`src/rtl/vga_box_pkg.sv`:
```
// Shared constants and FSM encoding for the bouncing-box motion sequencer.
// X_LIM/Y_LIM are the largest top-left coordinates that keep the box on screen.
package vga_box_pkg;

  localparam int H_RES = 640;
  localparam int V_RES = 480;
  localparam int SIZE  = 200;

  localparam int X_LIM = H_RES - SIZE - 1;
  localparam int Y_LIM = V_RES - SIZE - 1;

  typedef enum logic [1:0] {
    IDLE   = 2'd0,
    CALC_X = 2'd1,
    CALC_Y = 2'd2,
    COMMIT = 2'd3
  } state_e;

endpackage

```
`src/rtl/box_axis_step.sv`:
```
// One-axis position/direction update with reflection at 0 and at lim.
// Purely combinational; the sequencer time-shares a single instance between X and Y.
module box_axis_step #(
  parameter int POS_W = 10,
  parameter int SPD_W = 4
) (
  input  logic [POS_W-1:0] pos,
  input  logic             dir,
  input  logic [SPD_W-1:0] spd,
  input  logic [POS_W-1:0] lim,
  output logic [POS_W-1:0] npos,
  output logic             ndir,
  output logic             bounce
);

  // One extra bit so pos + spd cannot wrap before the limit compare.
  logic [POS_W:0] pos_w;
  logic [POS_W:0] spd_w;
  logic [POS_W:0] lim_w;
  logic [POS_W:0] sum;
  logic [POS_W:0] diff;

  assign pos_w = {1'b0, pos};
  assign spd_w = (POS_W+1)'(spd);
  assign lim_w = {1'b0, lim};
  assign sum   = pos_w + spd_w;
  assign diff  = pos_w - spd_w;

  always_comb begin
    // NOTE: every output gets a default before any branch so no latch is inferred.
    npos   = pos;
    ndir   = dir;
    bounce = 1'b0;
    if (spd != '0) begin
      if (!dir) begin
        if (sum >= lim_w) begin
          npos   = lim;
          ndir   = 1'b1;
          bounce = 1'b1;
        end else begin
          npos = sum[POS_W-1:0];
        end
      end else begin
        if (pos_w <= spd_w) begin
          npos   = '0;
          ndir   = 1'b0;
          bounce = 1'b1;
        end else begin
          npos = diff[POS_W-1:0];
        end
      end
    end
  end

endmodule

```
`src/rtl/box_motion_ctrl.sv`:
```
// Per-frame box motion sequencer: paces updates off vsync, computes X then Y
// through one shared axis unit, and commits both axes on the same edge.
module box_motion_ctrl #(
  parameter int H_RES = vga_box_pkg::H_RES,
  parameter int V_RES = vga_box_pkg::V_RES,
  parameter int SIZE  = vga_box_pkg::SIZE,
  parameter int POS_W = 10,
  parameter int SPD_W = 4
) (
  input  logic             clk,
  input  logic             reset,
  input  logic             vsync,
  input  logic [SPD_W-1:0] speed,
  input  logic [1:0]       frame_div,
  input  logic             pause,
  input  logic             step,
  output logic [POS_W-1:0] box_x,
  output logic [POS_W-1:0] box_y,
  output logic             dir_x,
  output logic             dir_y,
  output logic             bounce_x,
  output logic             bounce_y,
  output logic             busy
);

  import vga_box_pkg::state_e;
  import vga_box_pkg::IDLE;
  import vga_box_pkg::CALC_X;
  import vga_box_pkg::CALC_Y;
  import vga_box_pkg::COMMIT;

  localparam logic [POS_W-1:0] X_LIM = POS_W'(H_RES - SIZE - 1);
  localparam logic [POS_W-1:0] Y_LIM = POS_W'(V_RES - SIZE - 1);

  state_e           state_q, state_d;
  logic             vsync_q;
  logic [1:0]       fcnt_q, fcnt_d;
  logic             step_pend_q, step_pend_d;
  logic [SPD_W-1:0] spd_q, spd_d;
  logic [POS_W-1:0] nx_q, nx_d, ny_q, ny_d;
  logic             ndx_q, ndx_d, ndy_q, ndy_d;
  logic             bx_q, bx_d, by_q, by_d;
  logic [POS_W-1:0] box_x_q, box_x_d, box_y_q, box_y_d;
  logic             dir_x_q, dir_x_d, dir_y_q, dir_y_d;
  logic             bounce_x_q, bounce_x_d, bounce_y_q, bounce_y_d;

  logic             tick;
  logic             launch;
  logic [POS_W-1:0] ax_pos, ax_lim, ax_npos;
  logic             ax_dir, ax_ndir, ax_bounce;

  assign tick = vsync & ~vsync_q;

  // Operand mux: Y operands only while in CALC_Y, X otherwise.
  assign ax_pos = (state_q == CALC_Y) ? box_y_q : box_x_q;
  assign ax_dir = (state_q == CALC_Y) ? dir_y_q : dir_x_q;
  assign ax_lim = (state_q == CALC_Y) ? Y_LIM   : X_LIM;

  box_axis_step #(
    .POS_W(POS_W),
    .SPD_W(SPD_W)
  ) u_axis (
    .pos   (ax_pos),
    .dir   (ax_dir),
    .spd   (spd_q),
    .lim   (ax_lim),
    .npos  (ax_npos),
    .ndir  (ax_ndir),
    .bounce(ax_bounce)
  );

  always_comb begin
    state_d     = state_q;
    fcnt_d      = fcnt_q;
    step_pend_d = step_pend_q;
    spd_d       = spd_q;
    nx_d        = nx_q;
    ndx_d       = ndx_q;
    bx_d        = bx_q;
    ny_d        = ny_q;
    ndy_d       = ndy_q;
    by_d        = by_q;
    box_x_d     = box_x_q;
    box_y_d     = box_y_q;
    dir_x_d     = dir_x_q;
    dir_y_d     = dir_y_q;
    bounce_x_d  = 1'b0;
    bounce_y_d  = 1'b0;
    launch      = 1'b0;

    if (!pause)     step_pend_d = 1'b0;
    else if (step)  step_pend_d = 1'b1;

    unique case (state_q)
      IDLE: begin
        if (tick) begin
          if (!pause) begin
            if (fcnt_q >= frame_div) begin
              launch = 1'b1;
              fcnt_d = '0;
            end else begin
              fcnt_d = fcnt_q + 2'd1;
            end
          end else if (step_pend_q) begin
            launch      = 1'b1;
            step_pend_d = 1'b0;
          end
        end
        if (launch) begin
          state_d = CALC_X;
          spd_d   = speed;
        end
      end
      CALC_X: begin
        nx_d    = ax_npos;
        ndx_d   = ax_ndir;
        bx_d    = ax_bounce;
        state_d = CALC_Y;
      end
      CALC_Y: begin
        ny_d    = ax_npos;
        ndy_d   = ax_ndir;
        by_d    = ax_bounce;
        state_d = COMMIT;
      end
      COMMIT: begin
        box_x_d    = nx_q;
        box_y_d    = ny_q;
        dir_x_d    = ndx_q;
        dir_y_d    = ndy_q;
        bounce_x_d = bx_q;
        bounce_y_d = by_q;
        state_d    = IDLE;
      end
      default: state_d = IDLE;
    endcase
  end

  // NOTE: sequential state uses non-blocking assignments only, so every flop samples pre-edge values.
  always_ff @(posedge clk or posedge reset) begin
    if (reset) begin
      state_q     <= IDLE;
      vsync_q     <= 1'b1;
      fcnt_q      <= '0;
      step_pend_q <= 1'b0;
      // NOTE: the in-flight datapath registers are reset too, so a reset mid-update leaves no stale result behind.
      spd_q       <= '0;
      nx_q        <= '0;
      ndx_q       <= 1'b0;
      bx_q        <= 1'b0;
      ny_q        <= '0;
      ndy_q       <= 1'b0;
      by_q        <= 1'b0;
      box_x_q     <= '0;
      box_y_q     <= '0;
      dir_x_q     <= 1'b0;
      dir_y_q     <= 1'b0;
      bounce_x_q  <= 1'b0;
      bounce_y_q  <= 1'b0;
    end else begin
      state_q     <= state_d;
      vsync_q     <= vsync;
      fcnt_q      <= fcnt_d;
      step_pend_q <= step_pend_d;
      spd_q       <= spd_d;
      nx_q        <= nx_d;
      ndx_q       <= ndx_d;
      bx_q        <= bx_d;
      ny_q        <= ny_d;
      ndy_q       <= ndy_d;
      by_q        <= by_d;
      box_x_q     <= box_x_d;
      box_y_q     <= box_y_d;
      dir_x_q     <= dir_x_d;
      dir_y_q     <= dir_y_d;
      bounce_x_q  <= bounce_x_d;
      bounce_y_q  <= bounce_y_d;
    end
  end

  assign box_x    = box_x_q;
  assign box_y    = box_y_q;
  assign dir_x    = dir_x_q;
  assign dir_y    = dir_y_q;
  assign bounce_x = bounce_x_q;
  assign bounce_y = bounce_y_q;
  assign busy     = (state_q != IDLE);

endmodule

```
`config.mk`:
```
export PLATFORM = asap7
export DESIGN_NAME = box_motion_ctrl
export DESIGN_NICKNAME = d
export VERILOG_FILES = /design/src/rtl/vga_box_pkg.sv /design/src/rtl/box_axis_step.sv /design/src/rtl/box_motion_ctrl.sv
export SDC_FILE = /design/constraint.sdc
export NUM_CORES = 1
export LEC_CHECK = 0
export ABC_AREA = 1
export BUFFER_PORTS_ARGS = -buffer_cell BUFx2_ASAP7_75t_R
export CORE_ASPECT_RATIO = 1.75
export CORE_MARGIN = 1.5
export CORE_UTILIZATION = 60
export CORNER = TC
export DETAILED_ROUTE_END_ITERATION = 6
export HOLD_SLACK_MARGIN = 12.0
export PLACE_DENSITY = 0.82
export SLEW_MARGIN = 15
export SYNTH_ARGS = -nofsm -noshare
export SYNTH_HDL_FRONTEND = slang
export SYNTH_SLANG_ARGS = --single-unit
```
`constraint.sdc`:
```
# times in ps, capacitances in fF
create_clock -name clk -period 625 [get_ports clk]
set_input_delay 187.5 -clock clk [delete_from_list [all_inputs] [get_ports clk]]
set_output_delay 187.5 -clock clk [all_outputs]
set_load 1 [all_outputs]
```
==> impl_metrics.ini, run 1 <==
[hold_path]
worstHoldPathCells = 1
holdPathEnd = nx_q[9]
hold_class = reg2reg
min-delay-start = nx_q[9]

[critical_path]
cp_data_required_time_ps = 666
regToRegEndpoint = nx_q[5]
arrival_ps = 586
slowest_delay_ps = 76
cp_cell_sequence = INVx5 -> NAND2x2 -> INVx2 -> NAND2x1 -> NAND2x2 -> INVx1 -> FAx1 -> OAI21x1 -> AOI21x1 -> NOR2x2 -> NAND3x1 -> NAND2x1 -> AOI21x1 -> INVx1 -> AOI21x1 -> OAI21x1 -> OAI21x1 -> OAI21x1 -> AOI21x1
reg2reg_depth = 19
crit_type = reg2reg
start_kind = flip-flop
end_kind = flip-flop
cp_top_family = compound AO/OA/AOI/OAI gates
ff2ff_setup_slack_ps = 80
cp_slowest_cell = DFFASRHQNx1
r2r_start = state_q[1]
crit_fanout = 14
path_buf_inv = 4

[run]
drv_cap = 0

[global_route]
grt_busiest_layer = M3
use_m3 = 0.207
use_m4 = 0.0182
grt_pass1_wl_um = 1770
grt_max_degree = 36
grt_pass1_vias = 3733
grt_use_total = 0.0845
use_m2 = 0.150
overflow = 0

[final_layout]
final_common_cell = INVx1
multi_input_area_sq_um = 28.5
fillers = 487
area_growth_pct = 15.2
seqCellArea_sq_um = 22.0
stdcell_count = 617
final_cell_mix = 74 x INVx1, 58 x DFFASRHQNx1, 58 x TIEHIx1, 50 x NOR2x1, 39 x AOI21x1
num_antenna_cells = 0
drive_above_1_share = 0.246
final_nets = 535

[detailed_routing]
antenna_left = 0
route.vias.total = 3845
drcViolationCount = 0
firstDrtPassIters = 4
drt-initial-drc-count = 53
wl_per_cell_um = 1.73
wirelength_um = 1070
vias_per_cell = 6.23

[synth]
synthDistinctLibCells = 36
netlist_top_cells_area = DFFASRHQNx1 39%, AOI21x1 8.1%, NOR2x1 7.8%
postSynthCellCount = 426
avgSynthCellArea_sq_um = 0.132
synth_top_area_frac = 0.392
yosysWarnings = 1
synth_seq_cells = 58
netlist_area_sq_um = 56.0
yosys.area.top_type = DFFASRHQNx1
yosysSeqAreaShare = 0.392

[sta]
finClkSkew_ps = 4.11
max_freq_mhz = 1830
setup_tns_ps = 0
relSlewSlack = 0.277
min_period_ps = 545
rsz0062_at_grt = no
finalSetupViolations = 0
period_share = 0.872
slew_viol_final = 0
worstMarginPinSlew_ps = 231
hold_violations = 0

[floorplan]
io_pins = 36
num_rows = 46
start_util = 0.619
dieArea_sq_um = 163
fp.dieW_um = 10.3
die_y_um = 15.8
fp.coreArea_sq_um = 90.5

[placement]
dpl.cell_count = 601
gp_congestion = 0.561
port_buffers = 35
place_hpwl_um = 853

[clock_network]
hold_buffers = 0
clockRootBuffer = BUFx4
htree_levels = 3
cts_setup_buffers = 0
clock-sinks = 58
cts_buffers = 9
clock_latency_ps = 62
cts_buffer_depth = 2
clkTransAtPathRegs_ps = 21
cts_repair_resize_count = 0
cts_tree = done

[outcome]
outcome = complete, no violations
==> worst max-delay path by stage <==
stage | startpoint | endpoint | slack [ps] | cells past startpoint
after global routing | state_q[1] | nx_q[1] | 58 | 19
final | state_q[1] | nx_q[5] | 80 | 19
after detailed placement | state_q[1] | ny_q[5] | 82 | 19
after CTS | state_q[1] | nx_q[7] | 84 | 19
after global placement | state_q[1] | nx_q[7] | 93 | 19
after floorplan | state_q[1] | ny_q[5] | 108 | 20
==> cell type report <==
| class | count | area share |
|---|---|---|
| Sequential cell | 58 | 0.341 |
| Clock buffer | 12 | 0.0208 |
| Timing Repair Buffer | 43 | 0.0504 |
| Multi-Input combinational cell | 265 | 0.441 |
| Clock inverter | 4 | 0.00474 |
| Inverter | 85 | 0.0614 |
| Tap cell | 92 | 0.0416 |
| Tie cell | 58 | 0.0393 |
==> worst reg2reg max path: cells and delay by family, from the launching register on <==
kind	cells	stage delay [ps]
compound gates	8	175
simple gates	6	142
buf+inv	4	81
flops	1	76
fa+ha+maj	1	52
==> flip-flops by register name (all words and copies together) (netlist names), 2 cells and up <==
signal,cells
box_x,10
state_q,2
nx_q,10
spd_q,4
fcnt_q,2
box_y,10
ny_q,10
==> cell families after synthesis <==
family | count (synthesis) | share of synthesized area
xor+xnor | 11 | 0.0315
simple gates | 130 | 0.225
flops | 58 | 0.392
fa+ha+maj | 5 | 0.0169
buf+inv | 102 | 0.0984
compound gates | 119 | 0.235
other cells | 1 | 0.000781
==> metrics by stage <==
stage                     hold WS, ps  instance area [sq um]  utilization  setup slack, ps
after detailed placement         59.2                   62.9        0.695             82.0
after global placement           58.3                   62.9        0.695             93.4
after floorplan                  56.8                   58.5            -              108
final                            58.9                   64.6        0.713             79.9
after CTS                        59.0                   64.6        0.713             83.7
after global routing             61.5                   64.6        0.713             57.5
==> cell usage after synthesis, drive strengths merged <==
master     count
AND4           2
OR3            7
DFFASRHQN     58
XNOR2          1
OA211          2
NOR2          51
AND3           2
NAND2         37
FA             4
OAI21         27
AOI21         39
BUF           17
INV           85
NAND3          6
AO21          26
OR2            1
MAJ            1
AND2          20
TIEHI          1
OA21          17
XOR2          10
AOI22          1
AOI221         1
OR4            1
OAI22          6
NOR3           3
==> layer usage <==
layer,wire (um),vias up
M5,37,0
M4,66,48
M6,0,0
M2,327,2148
M3,635,195
M7,0,-
M1,-,1454
Power of run 1 is left out: the tool's default activity adds up to more than one toggle a clock period on the data nets, which glitch-free logic cannot reach.
==> inputs of run 2 (changes only) <==
Settings changed: ABC_AREA 1 to 0, CORE_UTILIZATION 60 to 61, GPL_ROUTABILITY_DRIVEN from default to 0, PLACE_DENSITY 0.82 to 0.83.
==> run 2 against run 1 <==
Global-route usage increased by 1.0 points. Area after synthesis increased by 1.5%. Clock skew decreased by 0.13 ps. Critical path depth decreased by 5. Synthesized cell count decreased by 1.4%. First-iteration DRC count increased by 110%. Setup slack got worse by 14 ps. Non-clock buffer count decreased by 3. Maximum frequency decreased by 2.5%. Final cell count decreased by 1.6%.
==> impl_metrics.ini, run 2 <==
[synth]
synth_top_area_frac = 0.387
synth_compound_area_frac = 0.295
yosys.area.top_type = DFFASRHQNx1
synth-adder-area-share = 0.0144
synth_seq_cells = 58
netlist_area_sq_um = 56.9
synthDistinctLibCells = 44
ys.flop_type = DFFASRHQNx1
yosysMostFrequentCell = DFFASRHQNx1
avgSynthCellArea_sq_um = 0.135
yosys-top-cells-count = 58 x DFFASRHQNx1, 54 x OA21x2, 51 x NAND2x1
synth_comb_area_leader = compound AO/OA/AOI/OAI gates
netlist_top_cells_area = DFFASRHQNx1 39%, OA21x2 9.7%, NAND2x1 7.8%
synth-simple-area-share = 0.228
postSynthCellCount = 420
yosysSeqAreaShare = 0.387
ys_async_sr_fraction = 1.00
yosysWarnings = 1
synth_xor_area_frac = 0.0113

[power_and_ir_drop]
internal_power_uw = 528
pwr-share-comb = 0.651
p_per_area_mw_per_mm2 = 14500
pwr-share-seq = 0.245
p_leak_uw = 0.0453
clkPwrFrac = 0.104
p_switching_uw = 423
sw_frac_of_total = 0.444
vdd_drop_max_uv = 3500

[clock_network]
cts_buffers = 9
clock-sinks = 58
htree_levels = 3
clock_latency_ps = 62
clkTransAtPathRegs_ps = 20
cts_tree = done
cts_repair_resize_count = 0
cts_buffer_depth = 2
cts_setup_buffers = 0
clockRootBuffer = BUFx4
hold_buffers = 0

[critical_path]
slowest_delay_ps = 66
start_kind = flip-flop
cp_slowest_cell = DFFASRHQNx1
end_kind = flip-flop
crit_type = reg2reg
crit_fanout = 19
cp_cell_sequence = BUFx3 -> OR3x1 -> NAND2x1 -> INVx1 -> FAx1 -> INVx1 -> OR3x1 -> AO33x2 -> AND2x2 -> AO21x1 -> OR2x2 -> OR5x1 -> AND4x1 -> AOI21x1
arrival_ps = 602
cp_data_required_time_ps = 668
path_buf_inv = 3
cp_top_family = simple AND/OR/NAND/NOR gates

[detailed_routing]
drt-initial-drc-count = 112
route.vias.total = 4298
antenna_left = 0
wl_per_cell_um = 2.04
wirelength_um = 1240
firstDrtPassIters = 4
drcViolationCount = 0
vias_per_cell = 7.08

[sta]
setup_tns_ps = 0
slew_viol_final = 0
max_freq_mhz = 1790
finClkSkew_ps = 3.98
hold_violations = 0
finalSetupViolations = 0
holdWs_ps = 59.0
worstMarginPinSlew_ps = 184
relSlewSlack = 0.424
min_period_ps = 559
rsz0062_at_grt = no
period_share = 0.894

[global_route]
grt_pass1_wl_um = 1980
overflow = 0
grt_pass1_vias = 4055
grt_max_degree = 33
grt_use_total = 0.0945

[final_layout]
final_util = 0.730
num_antenna_cells = 0
finish.instance_area_sq_um = 65.6
final_nets = 525
drive_above_1_share = 0.320
fillers = 506
final_cell_mix = 58 x DFFASRHQNx1, 58 x TIEHIx1, 54 x OA21x2, 51 x NAND2x1, 38 x INVx1
area_growth_pct = 15.4

[run]
drv_cap = 0

[placement]
placed_area_sq_um = 63.6
place_hpwl_um = 968
port_buffers = 35

[floorplan]
fp.dieW_um = 10.3
num_rows = 46
start_util = 0.633
die_y_um = 15.8
io_pins = 36
fp.coreArea_sq_um = 89.9
dieArea_sq_um = 162

[hold_path]
hold_class = reg2reg

[outcome]
outcome = complete, no violations
==> run 2: cell types whose count changed in the layout (fill, tap and decap cells not counted), moves of 12 or more <==
| cell | previous run | this run |
|---|---|---|
| AND3x1 | 2 | 19 |
| NAND2x1 | 32 | 51 |
| OAI21x1 | 27 | 15 |
| OR3x1 | 7 | 22 |
| AOI21x1 | 39 | 9 |
| NOR2x1 | 50 | 6 |
| INVx1 | 74 | 38 |
| OA21x2 | 17 | 54 |
==> run 2: layout make-up <==
type / instances / area [sq um] / share of cell area
inverter: 46 / 2.17 / 0.0331
timing repair buffer: 40 / 2.99 / 0.0455
sequential: 58 / 22.0 / 0.335
tap: 92 / 2.68 / 0.0409
clock buffer: 14 / 1.88 / 0.0287
multi-input combinational: 297 / 31.2 / 0.476
tie: 58 / 2.54 / 0.0387
clock inverter: 2 / 0.160 / 0.00244
==> run 2: power groups by stage <==
stage / Clock, uW / Sequential [uW] / Combinational [uW]
6_report: 98.7 / 233 / 619
5_1_grt: 102 / 237 / 644
4_1_cts: 98.7 / 233 / 615
3_5_place_dp: 0 / 236 / 614
3_3_place_gp: 0 / 235 / 607
2_1_floorplan: 0 / 229 / 541
==> run 2: layer usage <==
layer	GRT usage	wire (um)	vias to the layer above
M7	0	0	-
M6	0	0	0
M5	0.0301	37	2
M4	0.0228	100	48
M3	0.232	722	274
M2	0.168	376	2391
M1	-	-	1583
==> run 2: worst paths after layout <==
check	startpoint	slack [ps]	depth (start not counted)	to
max	state_q[1]	66	14	ny_q[6]
min	nx_q[9]	59	1	nx_q[9]
max reg2reg	state_q[1]	66	14	ny_q[6]
min reg2reg	nx_q[9]	59	1	nx_q[9]
max in group asynchronous	reset	371	3	box_x[3]
min in group asynchronous	reset	146	2	box_x[0]
==> run 2: worst register-to-register path, stage delays in order (launching register included) <==
cell         delay (ps)
DFFASRHQNx1          66
BUFx3                40
OR3x1                49
NAND2x1              28
INVx1                23
FAx1                 42
INVx1                25
OR3x1                35
AO33x2               52
AND2x2               31
AO21x1               29
OR2x2                33
OR5x1                48
AND4x1               25
AOI21x1              14
==> run 2: logic make-up after synthesis <==
logic type	Yosys count
xor+xnor	4
other cells	1
fa+ha+maj	4
compound gates	148
flops	58
buf+inv	64
simple gates	141
==> run 2: through the flow <==
step / power [uW] / setup WS, ps / std cells
6_report: 951 / 66.0 / 607
5_1_grt: 983 / 51.6 / 607
4_1_cts: 947 / 71.2 / 607
3_5_place_dp: 850 / 68.5 / 591
3_3_place_gp: 842 / 78.4 / 591
2_1_floorplan: 770 / 80.9 / 477
Note: power is estimated with default switching activity, not from simulation.
==> inputs of run 3 (changes only) <==
Settings changed: PLACE_DENSITY 0.83 to default, PLACE_DENSITY_LB_ADDON from default to 0.3, SYNTH_HIERARCHICAL from default to 1, SYNTH_MINIMUM_KEEP_SIZE from default to 0.
==> run 3 against run 2 <==
Routed wire length decreased by 15%. Sequential share of layout area decreased by 0.76 points. Critical endpoint is now ny_q[5]. Setup slack lost 44 ps.
==> impl_metrics.ini, run 3 <==
[detailed_routing]
antenna_left = 0
wl_m2_um = 335
route.vias.total = 4037
drt-initial-drc-count = 104
vias_per_cell = 6.37
drcViolationCount = 0
wirelength_um = 1050
wl_per_cell_um = 1.66
firstDrtPassIters = 4
m4WireLength_um = 62
m3_length_um = 611

[clock_network]
clock-sinks = 58
cts_setup_buffers = 0
cts_buffers = 9
cts_tree = done
cts_buffer_depth = 2
clkTransAtPathRegs_ps = 19
clock_latency_ps = 61
htree_levels = 3
hold_buffers = 0
cts_repair_resize_count = 0
clockRootBuffer = BUFx4

[synth]
synth_top_area_frac = 0.379
ys_async_sr_fraction = 1.00
yosysSeqAreaShare = 0.379
avgSynthCellArea_sq_um = 0.136
yosys-top-cells-count = 70 x OA21x2, 58 x DFFASRHQNx1, 57 x INVx1, 57 x NAND2x1, 17 x OR3x1
netlist_area_sq_um = 58.0
synth_seq_cells = 58
postSynthCellCount = 425
yosys.area.top_type = DFFASRHQNx1
ys.flop_type = DFFASRHQNx1
yosysMostFrequentCell = OA21x2
yosysWarnings = 33
netlist_top_cells_area = DFFASRHQNx1 38%, OA21x2 12%, NAND2x1 8.6%
synthDistinctLibCells = 42

[final_layout]
area_growth_pct = 15.8
fillers = 475
num_antenna_cells = 0
final_nets = 552
final_cell_mix = 72 x TIEHIx1, 70 x OA21x2, 58 x DFFASRHQNx1, 57 x NAND2x1, 54 x INVx1
final_common_cell = TIEHIx1
stdcell_count = 634
drive_above_1_share = 0.363

[run]
drv_cap = 0

[critical_path]
end_kind = flip-flop
critPathMostFrequentCell = OA21x2
crit_type = reg2reg
cp_cell_sequence = INVx2 -> OR3x1 -> OA21x2 -> NAND2x1 -> FAx1 -> MAJx2 -> OA211x2 -> AND2x4 -> FAx1 -> AOI221x1 -> OA211x2 -> AOI211x1 -> BUFx3 -> AND2x2 -> OA21x2 -> OA22x2 -> OA21x2
cp_top_family = compound AO/OA/AOI/OAI gates
crit_fanout = 6
arrival_ps = 644
cp_slowest_cell = DFFASRHQNx1
path_buf_inv = 2
start_kind = flip-flop
cp_data_required_time_ps = 666
slowest_delay_ps = 81

[floorplan]
fp.dieW_um = 10.4
dieArea_sq_um = 165
num_rows = 47
io_pins = 36
fp.coreArea_sq_um = 93.2
die_y_um = 15.9
start_util = 0.622

[global_route]
grt_use_total = 0.0810
grt_pass1_vias = 3925
grt_pass1_wl_um = 1760
grt_max_degree = 47
overflow = 0

[hold_path]
hold_class = reg2reg

[placement]
place_hpwl_um = 846
port_buffers = 35
dpl.cell_count = 619

[sta]
max_freq_mhz = 1660
rsz0062_at_grt = no
worstMarginPinSlew_ps = 197
relSlewSlack = 0.385
finalSetupViolations = 0
min_period_ps = 603
slew_viol_final = 0
hold_violations = 0
finClkSkew_ps = 4.47
period_share = 0.964

[outcome]
outcome = complete, no violations
==> run 3: cell count changes after synthesis, moves of 6 or more <==
| cell | change |
|---|---|
| AND3x1 | -11 |
| NAND2x1 | +6 |
| INVx1 | +18 |
| XNOR2x2 | +10 |
| AOI21x1 | -8 |
| INVx2 | -6 |
| OA21x2 | +16 |
| OAI21x1 | -9 |
| AO221x1 | +6 |
| AO21x1 | -19 |
==> run 3: final timing paths <==
kind,slack (ps),cells after the start,endpoint,start
worst max-delay path,22,17,ny_q[5],state_q[0]
worst min-delay path,57,1,bounce_y,by_q
worst max register to register,22,17,ny_q[5],state_q[0]
worst min register to register,57,1,bounce_y,by_q
max in group asynchronous,385,3,ny_q[1],reset
min in group asynchronous,133,2,box_y[2],reset
==> run 3: per-layer routing <==
| layer | share of wire | up-vias | GRT usage |
|---|---|---|---|
| M5 | 0.038 | 0 | 0.0252 |
| M1 | - | 1564 | - |
| M4 | 0.059 | 35 | 0.0152 |
| M3 | 0.58 | 178 | 0.198 |
| M6 | 0 | 0 | 0 |
| M7 | 0 | - | 0 |
| M2 | 0.32 | 2260 | 0.149 |
==> run 3: kinds of logic (layout without fill, tap and decap cells) <==
| group | after synthesis | count (layout) | synth area share |
|---|---|---|---|
| xor gates and xnor gates | 17 | 17 | 0.0470 |
| AOI/OAI and AO/OA | 128 | 128 | 0.253 |
| other | 2 | 81 | 0.00151 |
| DFF | 58 | 58 | 0.379 |
| buffers and inverters | 80 | 116 | 0.0802 |
| adders and majority gates | 8 | 8 | 0.0244 |
| and+or+nand+nor | 132 | 132 | 0.214 |
==> run 3: stage by stage <==
stage	instance area (sq um)	hold slack [ps]	util	setup WS [ps]	TNS, ps
after detailed placement	65.4	60.9	0.702	30.3	0
after floorplan	61.6	59.3	-	-3.56	-7.07
final	67.2	57.3	0.721	22.2	0
after CTS	67.2	57.6	0.721	25.8	0
after global placement	65.4	61.4	0.702	42.5	0
after global routing	67.2	58.9	0.721	2.84	0
==> run 3: cell type report <==
cell class                      instances  area [sq um]  area share
Multi-Input combinational cell        285          31.3       0.466
Tie cell                               81          3.54      0.0528
Sequential cell                        58          22.0       0.327
Inverter                               58          2.61      0.0389
Clock buffer                           14          1.65      0.0245
Clock inverter                          1        0.0729     0.00109
Tap cell                               94          2.74      0.0408
Timing Repair Buffer                   43          3.25      0.0484
Power of run 3 is left out for the same reason.
